Note: the PDK is modified. The flow below ran on IHP SG13G2 with a modified .lib file, in which the cells' delays, pin capacitances and power were randomly rescaled. The results are therefore not those of the original IHP SG13G2. The other PDK files (.lef, .gds, wire RC) are unchanged.

File: src/rtl/cmp_pkg.sv
// Shared types for the digit-serial magnitude comparator: FSM states and the
// encoded result held between done and the next accepted start.
package cmp_pkg;

    typedef enum logic {IDLE, COMPARE} cmp_state_t;

    typedef enum logic [1:0] {RES_NONE, RES_GT, RES_EQ, RES_LT} cmp_res_t;

endpackage

File: src/rtl/digit_compare.sv
// Combinational unsigned compare of one DIGIT-bit slice.
module digit_compare #(
    parameter int DIGIT = 4
) (
    input  logic [DIGIT-1:0] da,
    input  logic [DIGIT-1:0] db,
    output logic             gt,
    output logic             eq,
    output logic             lt
);

    assign gt = (da > db);
    assign eq = (da == db);
    assign lt = (da < db);

endmodule

File: src/rtl/seq_magnitude_comparator.sv
// MSB-first digit-serial magnitude comparator with start/busy/done handshake.
// Signed operands are mapped to offset-binary at load so the datapath stays unsigned.
module seq_magnitude_comparator
    import cmp_pkg::*;
#(
    parameter int WIDTH = 16,
    parameter int DIGIT = 4,
    localparam int NUM_DIGITS = WIDTH / DIGIT,
    localparam int CNT_W = $clog2(NUM_DIGITS + 1)
) (
    input  logic             clk,
    input  logic             rst_n,
    input  logic             start,
    input  logic             signed_mode,
    input  logic [WIDTH-1:0] a,
    input  logic [WIDTH-1:0] b,
    output logic             busy,
    output logic             done,
    output logic             a_greater,
    output logic             a_equal,
    output logic             a_lesser,
    output logic [CNT_W-1:0] digits_used
);

    localparam logic [WIDTH-1:0] MSB_MASK  = WIDTH'(1) << (WIDTH - 1);
    localparam logic [CNT_W-1:0] LAST_IDX  = CNT_W'(NUM_DIGITS - 1);

    cmp_state_t       state_q, state_d;
    cmp_res_t         res_q, res_d;
    logic [WIDTH-1:0] sa_q, sa_d, sb_q, sb_d;
    logic [CNT_W-1:0] cnt_q, cnt_d;
    logic             done_q, done_d;
    logic             dgt, deq, dlt;

    digit_compare #(.DIGIT(DIGIT)) u_digit (
        .da (sa_q[WIDTH-1 -: DIGIT]),
        .db (sb_q[WIDTH-1 -: DIGIT]),
        .gt (dgt),
        .eq (deq),
        .lt (dlt)
    );

    always_comb begin
        state_d = state_q;
        res_d   = res_q;
        sa_d    = sa_q;
        sb_d    = sb_q;
        cnt_d   = cnt_q;
        done_d  = 1'b0;
        unique case (state_q)
            IDLE: begin
                if (start) begin
                    sa_d    = a ^ (signed_mode ? MSB_MASK : '0);
                    sb_d    = b ^ (signed_mode ? MSB_MASK : '0);
                    res_d   = RES_NONE;
                    cnt_d   = '0;
                    state_d = COMPARE;
                end
            end
            COMPARE: begin
                // cnt_q holds digits already found equal; this cycle examines one more.
                if (dgt || dlt || (deq && cnt_q == LAST_IDX)) begin
                    res_d   = dgt ? RES_GT : (dlt ? RES_LT : RES_EQ);
                    cnt_d   = cnt_q + CNT_W'(1);
                    done_d  = 1'b1;
                    state_d = IDLE;
                end else begin
                    sa_d  = sa_q << DIGIT;
                    sb_d  = sb_q << DIGIT;
                    cnt_d = cnt_q + CNT_W'(1);
                end
            end
            default: state_d = IDLE;
        endcase
    end

    always_ff @(posedge clk or negedge rst_n) begin
        if (!rst_n) begin
            state_q <= IDLE;
            res_q   <= RES_NONE;
            sa_q    <= '0;
            sb_q    <= '0;
            cnt_q   <= '0;
            done_q  <= 1'b0;
        end else begin
            state_q <= state_d;
            res_q   <= res_d;
            sa_q    <= sa_d;
            sb_q    <= sb_d;
            cnt_q   <= cnt_d;
            done_q  <= done_d;
        end
    end

    assign busy        = (state_q == COMPARE);
    assign done        = done_q;
    assign a_greater   = (res_q == RES_GT);
    assign a_equal     = (res_q == RES_EQ);
    assign a_lesser    = (res_q == RES_LT);
    assign digits_used = cnt_q;

endmodule

File: config.mk
export PLATFORM = ihp-sg13g2
export DESIGN_NAME = seq_magnitude_comparator
export DESIGN_NICKNAME = d
export VERILOG_FILES = /design/src/rtl/cmp_pkg.sv /design/src/rtl/digit_compare.sv /design/src/rtl/seq_magnitude_comparator.sv
export SDC_FILE = /design/constraint.sdc
export NUM_CORES = 1
export LEC_CHECK = 0
export BUFFER_PORTS_ARGS = -buffer_cell sg13g2_buf_2
export CORE_UTILIZATION = 40
export CTS_BUF_LIST = sg13g2_buf_4 sg13g2_buf_8 sg13g2_buf_16
export CTS_CLUSTER_DIAMETER = 80
export CTS_CLUSTER_SIZE = 4
export DETAILED_ROUTE_END_ITERATION = 12
export LIB_FILES = /design/modified/sg13g2_stdcell_typ_1p20V_25C.lib
export PLACE_DENSITY_LB_ADDON = 0.12
export RECOVER_POWER = 25
export SLEW_MARGIN = 0
export SYNTH_ARGS = -nofsm -noshare
export SYNTH_HDL_FRONTEND = slang
export SYNTH_SLANG_ARGS = --single-unit
File: constraint.sdc
create_clock -name clk -period 1.65 [get_ports clk]
set_input_delay 0.0825 -clock clk [delete_from_list [all_inputs] [get_ports clk]]
set_output_delay 0.0825 -clock clk [all_outputs]
set_load 0.01 [all_outputs]
File: ihp-sg13g2_excerpts/config.mk
# From ihp-sg13g2/config.mk (excerpt)
# The design's config.mk overrides what is set with ?=.
export DONT_USE_CELLS += \
sg13g2_lgcp_1 \
sg13g2_sighold \
sg13g2_slgcp_1 \
sg13g2_dfrbp_2
export MIN_ROUTING_LAYER    ?= Metal2
export MAX_ROUTING_LAYER    ?= Metal5
File: ihp-sg13g2_excerpts/tech.lef
# From ihp-sg13g2/lef/sg13g2_tech.lef (excerpt)
LAYER Metal2
  TYPE ROUTING ;
  DIRECTION VERTICAL ;
  PITCH 0.48 ;
  WIDTH 0.20 ;
END Metal2
LAYER Metal3
  TYPE ROUTING ;
  DIRECTION HORIZONTAL ;
  PITCH 0.42 ;
  WIDTH 0.20 ;
END Metal3
LAYER Metal4
  TYPE ROUTING ;
  DIRECTION VERTICAL ;
  PITCH 0.48 ;
  WIDTH 0.20 ;
END Metal4
LAYER Metal5
  TYPE ROUTING ;
  DIRECTION HORIZONTAL ;
  PITCH 0.42 ;
  WIDTH 0.20 ;
END Metal5
# From ihp-sg13g2/lef/sg13g2_stdcell.lef (excerpt)
SITE CoreSite
  CLASS CORE ;
  SIZE 0.48 BY 3.78 ;
END CoreSite
File: ihp-sg13g2_excerpts/setRC.tcl
# From ihp-sg13g2/setRC.tcl (excerpt)
# Resistance in kohm and capacitance in pF, per um of wire. Final timing uses extracted values instead.
set_layer_rc -layer Metal2 -resistance 2.53519E-03 -capacitance 1.69121E-04
set_layer_rc -layer Metal3 -resistance 1.54329E-03 -capacitance 1.82832E-04
set_layer_rc -layer Metal4 -resistance 6.31424E-04 -capacitance 1.66454E-04
set_layer_rc -layer Metal5 -resistance 6.84051E-04 -capacitance 8.57431E-05
set_wire_rc -signal -resistance 2.07259E-03 -capacitance 1.73072E-04
set_wire_rc -clock -resistance 2.48603E-03 -capacitance 1.44812E-04
File: ihp-sg13g2_excerpts/modified/cells.lib
/* modified .lib: these are not the original PDK's values */
/* An excerpt, not the whole library; the values are the modified ones that the flow read. Cells:
   for some kinds of gate, the type with the most total area after synthesis of the first run. Some
   cells of the worst setup path after synthesis of the first run are included. Delay tables are
   given for some arcs of that path, cut to the rows and columns near its slews and loads. Where
   several tables fit an arc's edges, the slowest sets its delay; tables that set no delay on this
   path are left out. Further tables are examples, with their first few index points only.
   Everything else is left out. */
/* /design/modified/sg13g2_stdcell_typ_1p20V_25C.lib (modified) */
library (sg13g2_stdcell_typ_1p20V_25C) {
  delay_model : table_lookup;
  capacitive_load_unit (1,pf);
  leakage_power_unit : "1pW";
  time_unit : "1ns";
  voltage_unit : "1V";
  nom_voltage : 1.2;
  power_lut_template (POWER_7x7ds1) {
    variable_1 : input_transition_time;
    variable_2 : total_output_net_capacitance;
  }
  lu_table_template (TIMING_DELAY_7x7ds1) {
    variable_1 : input_net_transition;
    variable_2 : total_output_net_capacitance;
  }
  power_lut_template (passive_POWER_7x1ds1) {
    variable_1 : input_transition_time;
  }
  cell (sg13g2_a21o_1) {
    area : 12.7008;
    pin (X) {
      direction : "output";
      function : "((A1*A2)+B1)";
      max_capacitance : 0.3;
      timing () {
        related_pin : "A2";
        timing_sense : positive_unate;
        timing_type : combinational;
        when : "!B1";
        cell_rise (TIMING_DELAY_7x7ds1) {
          index_1 ("0.174, 0.3294, 0.6408");
          index_2 ("0.001, 0.0234, 0.039");
          values ( \
            "0.173449, 0.261418, 0.315067", \
            "0.218099, 0.308472, 0.362114", \
            "0.283131, 0.37978, 0.433814" \
          );
        }
      }
    }
    pin (A1) {
      direction : "input";
      capacitance : 0.00206536;
    }
    pin (A2) {
      direction : "input";
      capacitance : 0.00213358;
    }
    pin (B1) {
      direction : "input";
      capacitance : 0.00200004;
    }
  }
  cell (sg13g2_a21oi_1) {
    area : 9.072;
    cell_leakage_power : 234.678;
    pin (Y) {
      direction : "output";
      function : "!((A1*A2)+B1)";
      max_capacitance : 0.3;
    }
    pin (A1) {
      direction : "input";
      capacitance : 0.00229058;
    }
    pin (A2) {
      direction : "input";
      capacitance : 0.00231761;
    }
    pin (B1) {
      direction : "input";
      capacitance : 0.0021875;
    }
  }
  cell (sg13g2_and2_1) {
    area : 9.072;
    cell_leakage_power : 218.8;
    pin (X) {
      direction : "output";
      function : "(A*B)";
      max_capacitance : 0.3;
      timing () {
        related_pin : "B";
        timing_sense : positive_unate;
        timing_type : combinational;
        cell_rise (TIMING_DELAY_7x7ds1) {
          index_1 ("0.0186, 0.0966, 0.174");
          index_2 ("0.001, 0.0234, 0.039");
          values ( \
            "0.0992102, 0.19559, 0.256616", \
            "0.142495, 0.23998, 0.301084", \
            "0.172004, 0.271166, 0.33235" \
          );
        }
      }
    }
    pin (A) {
      direction : "input";
      capacitance : 0.00195777;
    }
    pin (B) {
      direction : "input";
      capacitance : 0.00195281;
    }
  }
  cell (sg13g2_buf_16) {
    area : 45.36;
    cell_leakage_power : 1704.03;
    pin (X) {
      direction : "output";
      function : "A";
      max_capacitance : 4.8;
      timing () {
        related_pin : "A";
        timing_sense : positive_unate;
        timing_type : combinational;
        cell_rise (TIMING_DELAY_7x7ds1) {
          index_1 ("0.0186, 0.0966, 0.174");
          index_2 ("0.001, 0.3744");
          values ( \
            "0.0582084, 0.13514", \
            "0.0973544, 0.175527", \
            "0.122747, 0.203016" \
          );
        }
      }
      internal_power () {
        related_pin : "A";
        rise_power (POWER_7x7ds1) {
          index_1 ("0.0186, 0.0966, 0.174");
          index_2 ("0.001, 0.3744");
          values ( \
            "0.102546, 0.114117", \
            "0.100934, 0.108965", \
            "0.102577, 0.107205" \
          );
        }
      }
    }
    pin (A) {
      direction : "input";
      capacitance : 0.0150039;
    }
  }
  cell (sg13g2_dfrbpq_1) {
    area : 48.9888;
    cell_leakage_power : 842.351;
    pin (Q) {
      direction : "output";
      function : "IQ";
      max_capacitance : 0.3;
      timing () {
        related_pin : "CLK";
        timing_sense : non_unate;
        timing_type : rising_edge;
        cell_fall (TIMING_DELAY_7x7ds1) {
          index_1 ("0.0186, 0.0966");
          index_2 ("0.001, 0.0234");
          values ( \
            "0.168171, 0.227939", \
            "0.209164, 0.26907" \
          );
        }
      }
    }
    pin (CLK) {
      direction : "input";
      capacitance : 0.00221574;
      internal_power () {
        rise_power (passive_POWER_7x1ds1) {
          index_1 ("0.0186, 0.0966, 0.174");
          values ( \
            "0.0111573, 0.0107671, 0.0107938" \
          );
        }
      }
    }
    pin (D) {
      direction : "input";
      capacitance : 0.0011357;
    }
    pin (RESET_B) {
      direction : "input";
      capacitance : 0.00406933;
    }
    ff (IQ,IQN) {
      clear : "RESET_B'";
      clocked_on : "CLK";
      next_state : "D";
    }
  }
  cell (sg13g2_inv_1) {
    area : 5.4432;
    cell_leakage_power : 91.3546;
    pin (Y) {
      direction : "output";
      function : "!(A)";
      max_capacitance : 0.3;
      timing () {
        related_pin : "A";
        timing_sense : negative_unate;
        timing_type : combinational;
        cell_rise (TIMING_DELAY_7x7ds1) {
          index_1 ("0.0186, 0.0966");
          index_2 ("0.001, 0.0234, 0.039");
          values ( \
            "0.0213873, 0.0882928, 0.133262", \
            "0.0414267, 0.132474, 0.179236" \
          );
        }
      }
    }
    pin (A) {
      direction : "input";
      capacitance : 0.00286745;
    }
  }
  cell (sg13g2_mux2_1) {
    area : 18.144;
    cell_leakage_power : 270.973;
    pin (X) {
      direction : "output";
      function : "(!S*A0)+(S*A1)";
      max_capacitance : 0.3;
      timing () {
        related_pin : "S";
        timing_sense : negative_unate;
        timing_type : combinational;
        when : "(A0 * !A1)";
        cell_fall (TIMING_DELAY_7x7ds1) {
          index_1 ("0.0186, 0.0966");
          index_2 ("0.001, 0.0234");
          values ( \
            "0.227315, 0.335682", \
            "0.282067, 0.390315" \
          );
        }
      }
      internal_power () {
        related_pin : "S";
        rise_power (POWER_7x7ds1) {
          index_1 ("0.0186, 0.0966, 0.174");
          index_2 ("0.001, 0.0234, 0.039");
          values ( \
            "0.00889523, 0.00926822, 0.00929517", \
            "0.00880572, 0.0091598, 0.00921703", \
            "0.00877515, 0.00905984, 0.0091202" \
          );
        }
      }
    }
    pin (A0) {
      direction : "input";
      capacitance : 0.00186297;
    }
    pin (A1) {
      direction : "input";
      capacitance : 0.00193269;
    }
    pin (S) {
      direction : "input";
      capacitance : 0.00338371;
    }
  }
  cell (sg13g2_nand2_1) {
    area : 7.2576;
    cell_leakage_power : 85.3079;
    pin (Y) {
      direction : "output";
      function : "!(A*B)";
      max_capacitance : 0.3;
      timing () {
        related_pin : "A";
        timing_sense : negative_unate;
        timing_type : combinational;
        cell_rise (TIMING_DELAY_7x7ds1) {
          index_1 ("0.0186, 0.0966");
          index_2 ("0.001, 0.0234");
          values ( \
            "0.0440729, 0.168509", \
            "0.0847889, 0.251255" \
          );
        }
      }
    }
    pin (A) {
      direction : "input";
      capacitance : 0.00271277;
    }
    pin (B) {
      direction : "input";
      capacitance : 0.00279943;
    }
  }
  cell (sg13g2_nor2b_1) {
    area : 9.072;
    cell_leakage_power : 238.372;
    pin (Y) {
      direction : "output";
      function : "!(A+!B_N)";
      max_capacitance : 0.3;
    }
    pin (A) {
      direction : "input";
      capacitance : 0.0019295;
    }
    pin (B_N) {
      direction : "input";
      capacitance : 0.00149551;
    }
  }
  cell (sg13g2_nor4_2) {
    area : 21.7728;
    pin (Y) {
      direction : "output";
      function : "!(A+B+C+D)";
      max_capacitance : 0.6;
      timing () {
        related_pin : "A";
        timing_sense : negative_unate;
        timing_type : combinational;
        cell_rise (TIMING_DELAY_7x7ds1) {
          index_1 ("0.0186, 0.0966");
          index_2 ("0.001, 0.0468");
          values ( \
            "0.189047, 0.656394", \
            "0.232322, 0.700604" \
          );
        }
      }
    }
    pin (A) {
      direction : "input";
      capacitance : 0.00380086;
    }
    pin (B) {
      direction : "input";
      capacitance : 0.00377333;
    }
    pin (C) {
      direction : "input";
      capacitance : 0.00374356;
    }
    pin (D) {
      direction : "input";
      capacitance : 0.00365242;
    }
  }
  cell (sg13g2_o21ai_1) {
    area : 9.072;
    cell_leakage_power : 134.238;
    pin (Y) {
      direction : "output";
      function : "!((A1+A2)*B1)";
      max_capacitance : 0.3;
      timing () {
        related_pin : "A1";
        timing_sense : negative_unate;
        timing_type : combinational;
        cell_rise (TIMING_DELAY_7x7ds1) {
          index_1 ("0.0186, 0.0966, 0.174");
          index_2 ("0.001, 0.0234, 0.039");
          values ( \
            "0.133683, 0.447254, 0.661968", \
            "0.190697, 0.512064, 0.727344", \
            "0.227768, 0.56753, 0.783598" \
          );
        }
      }
    }
    pin (A1) {
      direction : "input";
      capacitance : 0.00266352;
    }
    pin (A2) {
      direction : "input";
      capacitance : 0.00263907;
    }
    pin (B1) {
      direction : "input";
      capacitance : 0.00253561;
    }
  }
  cell (sg13g2_or3_2) {
    area : 14.5152;
    cell_leakage_power : 177.2;
    pin (X) {
      direction : "output";
      function : "(A+B+C)";
      max_capacitance : 0.6;
      timing () {
        related_pin : "A";
        timing_sense : positive_unate;
        timing_type : combinational;
        cell_rise (TIMING_DELAY_7x7ds1) {
          index_1 ("0.0186, 0.0966, 0.174");
          index_2 ("0.001, 0.0468, 0.078");
          values ( \
            "0.0982987, 0.195526, 0.25351", \
            "0.156083, 0.254244, 0.31206", \
            "0.197484, 0.298321, 0.35597" \
          );
        }
      }
    }
    pin (A) {
      direction : "input";
      capacitance : 0.00230126;
    }
    pin (B) {
      direction : "input";
      capacitance : 0.00224417;
    }
    pin (C) {
      direction : "input";
      capacitance : 0.00213307;
    }
  }
  cell (sg13g2_xnor2_1) {
    area : 14.5152;
    cell_leakage_power : 336.947;
    pin (Y) {
      direction : "output";
      function : "!(A^B)";
      max_capacitance : 0.3;
    }
    pin (A) {
      direction : "input";
      capacitance : 0.00455365;
    }
    pin (B) {
      direction : "input";
      capacitance : 0.00412153;
    }
  }
  cell (sg13g2_xor2_1) {
    area : 14.5152;
    pin (X) {
      direction : "output";
      function : "(A^B)";
      max_capacitance : 0.3;
      timing () {
        related_pin : "A";
        timing_sense : positive_unate;
        timing_type : combinational;
        when : "!B";
        cell_fall (TIMING_DELAY_7x7ds1) {
          index_1 ("0.0186, 0.0966");
          index_2 ("0.001, 0.0234");
          values ( \
            "0.103435, 0.176044", \
            "0.137567, 0.211372" \
          );
        }
      }
    }
    pin (A) {
      direction : "input";
      capacitance : 0.00465367;
    }
    pin (B) {
      direction : "input";
      capacitance : 0.00415984;
    }
  }
}
(results with the modified .lib)
## Yosys cells after proc, flatten, opt, wreduce, memory -nomap -nowiden

Index checks and enable logic that the tools add are counted.
W data, S select, Z words.

- Output and inout bits: 8
- Input bits: 36
- Logic and storage cells: 44
- Flip-flop bits (word level): 39

- Reduce and logical (&&, ||, !) cells: 5
- Bitwise logic cells: 3
- Eq/ne operators: 8
- Add/subtract/negate cells: 1
- Mux-type cells: 19
- $lt $le $gt $ge: 2

Operator list:

| kind | count |
|---|---|
| $mux W16 | 5 |
| $pmux W16 S2 | 2 |
| $xor A16 B16 Y16 | 2 |
| $mux W2 | 3 |
| $pmux W3 S2 | 1 |
| $mux W1 | 5 |
| $eq A2 B2 Y1 const B | 2 |
| $eq A4 B4 Y1 | 1 |
| $gt A4 B4 Y1 | 1 |
| $lt A4 B4 Y1 | 1 |
| $ne A2 B2 Y1 const B | 2 |
| $pmux W2 S2 | 1 |
| $reduce_and A2 Y1 | 2 |
| $add A3 B1 Y3 const B | 1 |
| $eq A3 B2 Y1 const B | 1 |
| $mux W3 | 1 |
| $eq A2 B1 Y1 const B | 1 |
| $logic_or A1 B1 Y1 | 2 |
| $ne A2 B1 Y1 const B | 1 |
| $pmux W1 S2 | 1 |
| $logic_and A1 B1 Y1 | 1 |
| $not A1 Y1 | 1 |

## Depth between registers and ports, before layout

Gate-level depths: netlist of the first run.

- Word-level depth: 5
- Depth in mapped cells: 7
- Mapped depth without buffers: 5

## Modules after synthesis

A second synthesis of the first run with hierarchy kept.

- Cell total of the unflattened synthesis: 180
- Area total of the unflattened synthesis: 3,663.2 µm²

Modules (own cells, without submodules):

| module | area an instance (µm²) | instances | seq. area each (µm²) | cells an instance |
|---|---|---|---|---|
| seq_magnitude_comparator | 3,447.3 | 1 | 1,910.6 | 159 |
| digit_compare | 215.9 | 1 | 0.0 | 21 |

## Worst setup path after synthesis of the first run

No wires, ideal clock.

- Path type: reg2reg
- Start point: register sb_q[13]
- End point: register sa_q[15]
- Path slack: 146 ps
- Cell stages (with the launch flop): 8
- Path buffers: 2
- Arrival time: 1,363 ps
- Data required time: 1,509 ps
- Period minus slack after synthesis: 1,504 ps
- Setup time: 141 ps
- Cell sequence: dfrbpq_1 xor2_1 nor4_2 a21o_1 and2_1 buf_8 buf_16 mux2_1

- Cells in the longest elaborated chain, start to end: 5

Ends and longest elaborated chain:

| element | RTL line | source |
|---|---|---|
| start: declaration | seq_magnitude_comparator.sv:30 | `logic [WIDTH-1:0] sa_q, sa_d, sb_q, sb_d;` |
| start signal: assignment | seq_magnitude_comparator.sv:82 | `sb_q <= '0;` |
| start signal: assignment | seq_magnitude_comparator.sv:89 | `sb_q <= sb_d;` |
| $gt A4 B4 Y1 (tied with other cells) | digit_compare.sv:12 | `assign gt = (da > db);` |
| $logic_or A1 B1 Y1 / $logic_and A1 B1 Y1 (equally long branches) | seq_magnitude_comparator.sv:62 | `if (dgt \|\| dlt \|\| (deq && cnt_q == LAST_IDX)) begin` |
| $logic_or A1 B1 Y1 (*) | seq_magnitude_comparator.sv:62 |  |
| $ne A2 B2 Y1 (no line) (*) | - |  |
| $reduce_and A2 Y1 (no line) (*) | - |  |
| end signal: assignment | seq_magnitude_comparator.sv:81 | `sa_q <= '0;` |
| end signal: assignment | seq_magnitude_comparator.sv:88 | `sa_q <= sa_d;` |
| end: declaration | seq_magnitude_comparator.sv:30 |  |

Mark *: on every way between the ends. The rest lies on a longest branch, timed or not.
A chain may end at the register's enable or synchronous reset.

## Worst setup path after layout of the first run

- Start point: register sb_q[14]
- End point: register sb_q[12]

- Cells in the longest elaborated chain, start to end: 5

Ends and longest elaborated chain:

| element | RTL line |
|---|---|
| $gt A4 B4 Y1 (tied with other cells) | digit_compare.sv:12 |
| $logic_or A1 B1 Y1 / $logic_and A1 B1 Y1 (equally long branches) | seq_magnitude_comparator.sv:62 |
| $logic_or A1 B1 Y1 (*) | seq_magnitude_comparator.sv:62 |
| $ne A2 B2 Y1 (no line) (*) | - |
| $reduce_and A2 Y1 (no line) (*) | - |

Marked as above.

## Use of the excerpt's cells after synthesis of the first run

Instances and area:

| library cell | count | area of all instances (µm²) |
|---|---|---|
| dfrbpq_1 | 39 | 1,910.6 |
| mux2_1 | 25 | 453.6 |
| buf_16 | 3 | 136.1 |
| o21ai_1 | 15 | 136.1 |
| nand2_1 | 13 | 94.3 |
| inv_1 | 13 | 70.8 |
| xnor2_1 | 4 | 58.1 |
| xor2_1 | 4 | 58.1 |
| a21oi_1 | 6 | 54.4 |
| nor2b_1 | 3 | 27.2 |
| nor4_2 | 1 | 21.8 |
| and2_1 | 2 | 18.1 |
| or3_2 | 1 | 14.5 |
| a21o_1 | 1 | 12.7 |
| other types (9) | 40 | 653.1 |
| all cells | 170 | 3,719.5 |

## Slew, load and delay along the worst setup path after synthesis of the first run

No wires, ideal clock.

- Path type: reg2reg
- Clock arrival at the launching flip-flop: 0.0000 ns

Arcs:

| library cell | arc | edge in and out | input slew (ns) | load (pF) | cell delay (ns) | arrival at the output (ns) |
|---|---|---|---|---|---|---|
| dfrbpq_1 | CLK -> Q | rise -> fall | 0.0000 | 0.0100 | 0.1824 | 0.1824 |
| xor2_1 | A -> X | fall -> fall | 0.0439 | 0.0038 | 0.1238 | 0.3061 |
| nor4_2 | A -> Y | fall -> rise | 0.0598 | 0.0101 | 0.3052 | 0.6114 |
| a21o_1 | A2 -> X | rise -> rise | 0.2526 | 0.0020 | 0.2000 | 0.8114 |
| and2_1 | B -> X | rise -> rise | 0.0372 | 0.0077 | 0.1383 | 0.9497 |
| buf_8 | A -> X | rise -> rise | 0.0634 | 0.0560 | 0.1033 | 1.0530 |
| buf_16 | A -> X | rise -> rise | 0.0444 | 0.0342 | 0.0780 | 1.1310 |
| mux2_1 | S -> X | rise -> fall | 0.0246 | 0.0011 | 0.2322 | 1.3632 |

- Arrival time: 1.3632 ns
- Data required time: 1.5095 ns
- Path slack: 0.1463 ns

(results with the modified .lib)
==> results of run 1 <==
==> worst max-delay path, delay by kind of cell, from the launching register on <==
kind                   cells  cell delay (ns)
AO/OA/AOI/OAI              1             0.19
XOR/XNOR                   1             0.14
buffers and inverters      1             0.14
flip-flops                 1             0.22
multiplexers               1             0.27
AND/OR/NAND/NOR            2             0.46
==> cell families after synthesis <==
logic type                count (synthesis)
AOI/OAI and AO/OA                        23
xor gates and xnor gates                  8
buffers and inverters                    21
DFF                                      39
muxes                                    46
and+or+nand+nor                          33
==> synth_stat cells <==
cell              n
sg13g2_a21o_1     1
sg13g2_a21oi_1    6
sg13g2_a22oi_1    1
sg13g2_and2_1     2
sg13g2_buf_16     3
sg13g2_buf_4      1
sg13g2_buf_8      4
sg13g2_dfrbpq_1  39
sg13g2_inv_1     13
sg13g2_mux2_1    25
sg13g2_mux2_2    21
sg13g2_nand2_1   13
sg13g2_nand2b_1   3
sg13g2_nand3_1    4
sg13g2_nor2_1     3
sg13g2_nor2_2     1
sg13g2_nor2b_1    3
sg13g2_nor3_1     2
sg13g2_nor4_2     1
sg13g2_o21ai_1   15
sg13g2_or3_2      1
sg13g2_xnor2_1    4
sg13g2_xor2_1     4
==> layer usage <==
layer	track usage	vias up	wire, um
Metal4	0	0	95
Metal1	-	744	-
Metal3	0.0765	19	2640
Metal5	0	-	0
Metal2	0.133	608	3290
==> per-stage QoR <==
stage	instances	worst slack, ns
3_3_place_gp	223	0.0418
5_1_grt	234	0.0139
3_5_place_dp	223	-0.00186
4_1_cts	233	0.0474
6_report	234	0.0901
2_1_floorplan	170	0.146
==> final timing paths <==
| kind | to | depth (start not counted) | slack, ns |
|---|---|---|---|
| worst min-delay path | sb_q[1] | 3 | 0.09 |
| max in group asynchronous | sa_q[13] | 3 | 1.02 |
| min in group asynchronous | sb_q[2] | 1 | 0.11 |
| worst max-delay path | sb_q[12] | 6 | 0.09 |
| worst max register to register | sb_q[12] | 6 | 0.09 |
| worst min register to register | sa_q[2] | 2 | 0.38 |
==> power by group <==
group | switching, mW | internal (mW)
Clock | 0.179 | 0.281
Sequential | 0.172 | 1.93
Combinational | 0.372 | 0.745
==> flip-flops by register name (all words and copies together), names as in the netlist <==
register     flops
sa_q            16
sb_q            16
digits_used      3
res_q            2
busy             1
done             1
==> area by class of cell <==
type | count | area, um^2
Timing Repair Buffer | 62 | 559
Clock buffer | 9 | 131
Multi-Input combinational cell | 110 | 1500
Clock inverter | 1 | 5.44
Fill cell | 543 | 4900
Sequential cell | 39 | 1910
Inverter | 13 | 70.8
==> what timing repair did <==
action,CTS,global route
resized for setup,3,7
setup buffers,0,1
pin swaps,0,3
endpoints found under the setup margin,10,28
hold endpoints to repair,0,0
==> results by group, run 1 <==
Yosys
  – Area fraction in and, or, nand and nor cells after synthesis: 0.0780
  – Distinct cells, synth: 23
  – Total of warnings raised by yosys: 1
  – Sequential cell area fraction in the yosys report: 0.514
  – Compound-gate portion of the synthesized area: 0.0576
  – Proportion of synthesized area in mux cells: 0.235
  – Syn_nets: 206
  – Register bit count reported by yosys: 39
  – Syn_area_per_cell: ~22 um^2
  – Post-synthesis xor/xnor area fraction: 0.0312
  – Top area cells in the synthesized netlist: sg13g2_dfrbpq_1, sg13g2_mux2_1, sg13g2_mux2_2
  – Post-synthesis cell area: about 0.0037 mm^2
  – Cell count after synthesis: 170
  – Share of the synthesized area in the top cell type: 0.514
  – Main combinational cell family by area after synthesis: multiplexers
  – Most area-hungry cell type in the Yosys netlist: sg13g2_dfrbpq_1

Detailed routing
  – DRT Pass-1 Iters: 4
  – Remaining antenna violation count: 0
  – First DRT Iteration DRCs: 41
  – Wirelength per Cell: approximately 26 um
  – DRC Markers: 0
  – Vias per Instance: 5.86
  – Routed wire length: between 6 and 7 mm
  – Overall via count from detail_route: ~1400

STA
  – Final Setup Violations: 0
  – Post-layout minimum cycle time: 1.56 ns
  – Final hold violation count: 0
  – Worst Hold Margin: about 0.093 ns
  – Skew final: ~0.0048 ns
  – Transition time at the pin with the least slew margin: 0.224 ns
  – RSZ-0062 raised after global routing: false
  – Pins over their fanout limit: 0
  – Fraction of the cycle the final worst path needs: 0.945
  – Relative slew slack: 0.911
  – Fmax: 641 MHz
  – Sum of negative setup slack: 0 ns
  – Final-report max-slew violation count: 0

Status
  – Run status: finished, final reports clean

Power
  – Peak supply drop: 5600 uV
  – Power density normalized to cell area: between 800 and 900 mW/mm^2
  – Leak Pwr: roughly 350 nW
  – Post-route total power: 3.68 mW

CTS
  – Total of hold buffers inserted after clock tree synthesis: 0
  – Number of buffers on the longest clock path: 2
  – TritonCTS clock tree: done
  – Total number of clock tree sinks: 39
  – Worst-skew pair later-pin latency: 0.23 ns
  – H-tree depth reported by CTS: 3
  – Clock-pin slew on the worst setup and hold paths: around 0.040 ns
  – Root cell of the clock tree: sg13g2_buf_4
  – Number of buffers added by the clock tree synthesis step: 9

Final layout
  – Post-layout nets: 271
  – Util after Layout: 0.460
  – Layout overhead on the synthesized area: 12.2%
  – Most common cell after layout, fill and taps aside: sg13g2_buf_2
  – Antenna cell count: 0
  – Post-route standard cell area excluding fillers: 0.00417 mm^2
  – Fraction of final layout cells sized beyond drive strength 1: 0.346
  – Leading cell types in the layout, fill and taps excluded: sg13g2_buf_2, sg13g2_dfrbpq_1, sg13g2_mux2_1, sg13g2_mux2_2, sg13g2_buf_1

Die
  – Number of rows in the core area: 25
  – IO Count: 44
  – Area of the placeable core: 0.00907 mm^2
  – Starting utilization of the core area: 0.410
  – Die area: 0.0173 mm^2
  – Die Wd: 131 um
  – Die Y: 131 um
  – Tapcells: 0

Setup path
  – Critical path fanouts, max: 8
  – Signal arrival time at the worst endpoint: 1.65 ns
  – Startpoint type of the worst setup path: register
  – Startpoint of the worst-slack reg-to-reg timing path: sb_q[14]
  – Cell chain of the critical path: xor2_1 > nor4_2 > a21o_1 > and2_2 > buf_4 > mux2_1
  – Longest individual stage delay on the worst path: 0.28 ns
  – Critical path origin: sb_q[14]
  – Crit. End Element: register
  – Slowest CP cell: sg13g2_nor4_2
  – Req. time, crit path: between 1.5 and 2 ns
  – Type of the setup path with the least slack: reg2reg

Global route
  – Tot GR Track Use: 0.0505
  – Via count of the first global-routing pass: 1503
  – Sum of overflow across all layers after global routing: 0
  – Global-route wire length before repair: 9.37 mm
  – Antenna violations before repair: 0
  – Pin count of the biggest net entering global routing: 9

Min path
  – Hold Path Class: in2reg
  – Beginning of the worst hold path: b[1]

Flow run
  – # Max-Cap Violations: 0

Placed design
  – Placed standard-cell area: 0.00400 mm^2
  – Final RePlAce weighted congestion: 0.499
  – Post-DP HPWL: around 4.8 mm
  – Number of buffer cells added on primary ports: 43
No activity file was read; power rests on OpenSTA's default activity.
==> run 2, diff against run 1 <==
--- a/config.mk
+++ b/config.mk
@@ -6,7 +6,7 @@
 export NUM_CORES = 1
 export LEC_CHECK = 0
 export BUFFER_PORTS_ARGS = -buffer_cell sg13g2_buf_2
-export CORE_UTILIZATION = 40
+export CORE_UTILIZATION = 55
 export CTS_BUF_LIST = sg13g2_buf_4 sg13g2_buf_8 sg13g2_buf_16
 export CTS_CLUSTER_DIAMETER = 80
 export CTS_CLUSTER_SIZE = 4
(results with the modified .lib)
==> results by group, run 2 (synthesis results as in run 1) <==
Status
  – Run status: finished, final reports clean

CTS
  – Total of hold buffers inserted after clock tree synthesis: 0
  – Total number of clock tree sinks: 39
  – TritonCTS clock tree: done
  – Number of buffers on the longest clock path: 2
  – Clock-pin slew on the worst setup and hold paths: 0.04 ns
  – H-tree depth reported by CTS: 3
  – Root cell of the clock tree: sg13g2_buf_4
  – Worst-skew pair later-pin latency: between 0.2 and 0.25 ns
  – Number of buffers added by the clock tree synthesis step: 9

Power
  – Portion of total power attributed to combinational logic: 0.325
  – Sequential cell fraction of total power: 0.553
  – Leak Pwr: roughly 190 nW
  – Post-route total power: 3.77 mW
  – Power dissipated by switching net loads: 741 uW
  – Power density normalized to cell area: about 880 mW/mm^2
  – Clock network fraction of design power: 0.122
  – Internal Dissipation: 3.03 mW
  – Switching power share of the total: 0.197
  – Peak supply drop: 4530 uV

Setup path
  – Worst setup path endpoint: sa_q[15]
  – Slowest CP cell: sg13g2_nor4_2
  – Signal arrival time at the worst endpoint: 1.70 ns
  – Dominant delay contributor by cell family on the critical path: simple AND/OR/NAND/NOR gates
  – Type of the setup path with the least slack: reg2reg
  – Capture point of the worst reg-to-reg path: sa_q[15]
  – Reg2reg path depth: 7
  – Startpoint of the worst-slack reg-to-reg timing path: sb_q[14]
  – Crit. End Element: register
  – Startpoint type of the worst setup path: register
  – Count of buffering cells on the critical path with inverters included: 2
  – Req. time, crit path: approximately 1.7 ns
  – CP Depth: 7
  – Cell chain of the critical path: xor2_1 > nor4_2 > a21o_1 > and2_2 > buf_2 > buf_8 > mux2_1
  – Critical path origin: sb_q[14]
  – Reg2reg setup slack: 0.03 ns
  – Critical path fanouts, max: 8
  – Longest individual stage delay on the worst path: 0.28 ns

Placed design
  – Post-DP HPWL: 4.63 mm
  – DP Cell Count: 231
  – Number of buffer cells added on primary ports: 43
  – Final RePlAce weighted congestion: roughly 0.5

Global route
  – Antenna violations before repair: 0
  – Global-route wire length before repair: between 9 and 10 mm
  – Pin count of the biggest net entering global routing: 9
  – Tot GR Track Use: 0.0632
  – Via count of the first global-routing pass: 1545
  – Sum of overflow across all layers after global routing: 0

Final layout
  – Post-layout nets: 282
  – Post-route insts no fill: 245
  – Antenna cell count: 0
  – Most common cell after layout, fill and taps aside: sg13g2_buf_2
  – Filler Cells Inserted: 327
  – Fraction of final layout cells sized beyond drive strength 1: 0.355
  – Leading cell types in the layout, fill and taps excluded: sg13g2_buf_2, sg13g2_dfrbpq_1, sg13g2_mux2_1, sg13g2_buf_1, sg13g2_mux2_2
  – Layout overhead on the synthesized area: 14.9%
  – Util after Layout: 0.660

Detailed routing
  – Wirelength per Cell: 23.8 um
  – Vias per Instance: 5.75
  – DRT Pass-1 Iters: 4
  – First DRT Iteration DRCs: 65
  – Overall via count from detail_route: 1408
  – Remaining antenna violation count: 0
  – DRC Markers: 0
  – Routed wire length: 5.84 mm

Die
  – Area of the placeable core: about 0.0065 mm^2
  – IO Count: 44
  – Die Y: 117 um
  – Starting utilization of the core area: 0.574
  – Die Wd: 117 um
  – Tapcells: 0
  – Number of rows in the core area: 21
  – Die area: approximately 0.014 mm^2

STA
  – Skew final: 0.00316 ns
  – Worst Hold Margin: roughly 0.10 ns
  – Fraction of the cycle the final worst path needs: 0.982
  – Pins over their fanout limit: 0
  – Final-report max-slew violation count: 0
  – RSZ-0062 raised after global routing: true
  – Sum of negative setup slack: 0 ns
  – Transition time at the pin with the least slew margin: approximately 0.22 ns
  – Relative slew slack: 0.913
  – Fmax: 617 MHz
  – Post-layout minimum cycle time: roughly 1.6 ns
  – Final hold violation count: 0
  – Final Setup Violations: 0

Flow run
  – # Max-Cap Violations: 0

Min path
  – Hold Path Class: in2reg
==> run 2: changes by cell type in the layout (fill, tap and decap cells not counted), sizes merged <==
cell / change
buf: +11
==> run 2: worst min-delay path by stage <==
| stage | from | cells after the start | to | slack (ns) |
|---|---|---|---|---|
| after floorplan | rst_n | 0 | busy | 0.19 |
| after global placement | rst_n | 1 | sb_q[3] | 0.33 |
| after detailed placement | rst_n | 1 | sb_q[2] | 0.33 |
| after CTS | rst_n | 1 | sb_q[3] | 0.1 |
| after global routing | a[1] | 3 | sa_q[1] | 0.11 |
| final | b[2] | 3 | sb_q[2] | 0.10 |
==> run 2: power by group through the flow <==
stage               clock network [mW]  registers [mW]  logic, mW
floorplan                            0            2.06       1.04
global placement                     0            2.08       1.15
detailed placement                   0            2.09       1.19
CTS                              0.468            2.08       1.20
global route                     0.509            2.12       1.35
finish                           0.459            2.08       1.23
==> run 2: layout make-up <==
class / count / area, um^2 / share of cell area
Timing Repair Buffer: 73 / 653 / 0.153
Sequential cell: 39 / 1920 / 0.448
Multi-Input combinational cell: 110 / 1500 / 0.351
Clock buffer: 9 / 131 / 0.0306
Inverter: 13 / 70.8 / 0.0166
Clock inverter: 1 / 5.44 / 0.00127
==> run 2: repair_timing <==
item | in CTS | in global routing
resized for setup | 1 | 8
setup endpoints to repair | 8 | 20
pin swaps | 0 | 4
setup buffers | 0 | 4
==> run 2: per-stage QoR <==
stage                     area (um^2)  setup WS [ns]
after floorplan                  3720          0.146
final                            4270         0.0293
after detailed placement         4090        -0.0120
after global placement           4090         0.0570
after global routing             4270        -0.0270
after CTS                        4230         0.0571
==> run 2: worst reg2reg max path: stages, from the launching register on <==
cell and delay [ns]:
sg13g2_dfrbpq_2 0.21, sg13g2_xor2_1 0.12, sg13g2_nor4_2 0.28, sg13g2_a21o_1 0.20, sg13g2_and2_2 0.21, sg13g2_buf_2 0.12
sg13g2_buf_8 0.08, sg13g2_mux2_1 0.26
==> run 2: routing by layer <==
| layer | global-route usage | vias to the layer above | routed length (um) |
|---|---|---|---|
| Metal2 | 0.163 | 622 | 3150 |
| Metal4 | 0 | 0 | 89 |
| Metal5 | 0 | - | 0 |
| Metal3 | 0.0979 | 20 | 2600 |
| Metal1 | - | 766 | - |
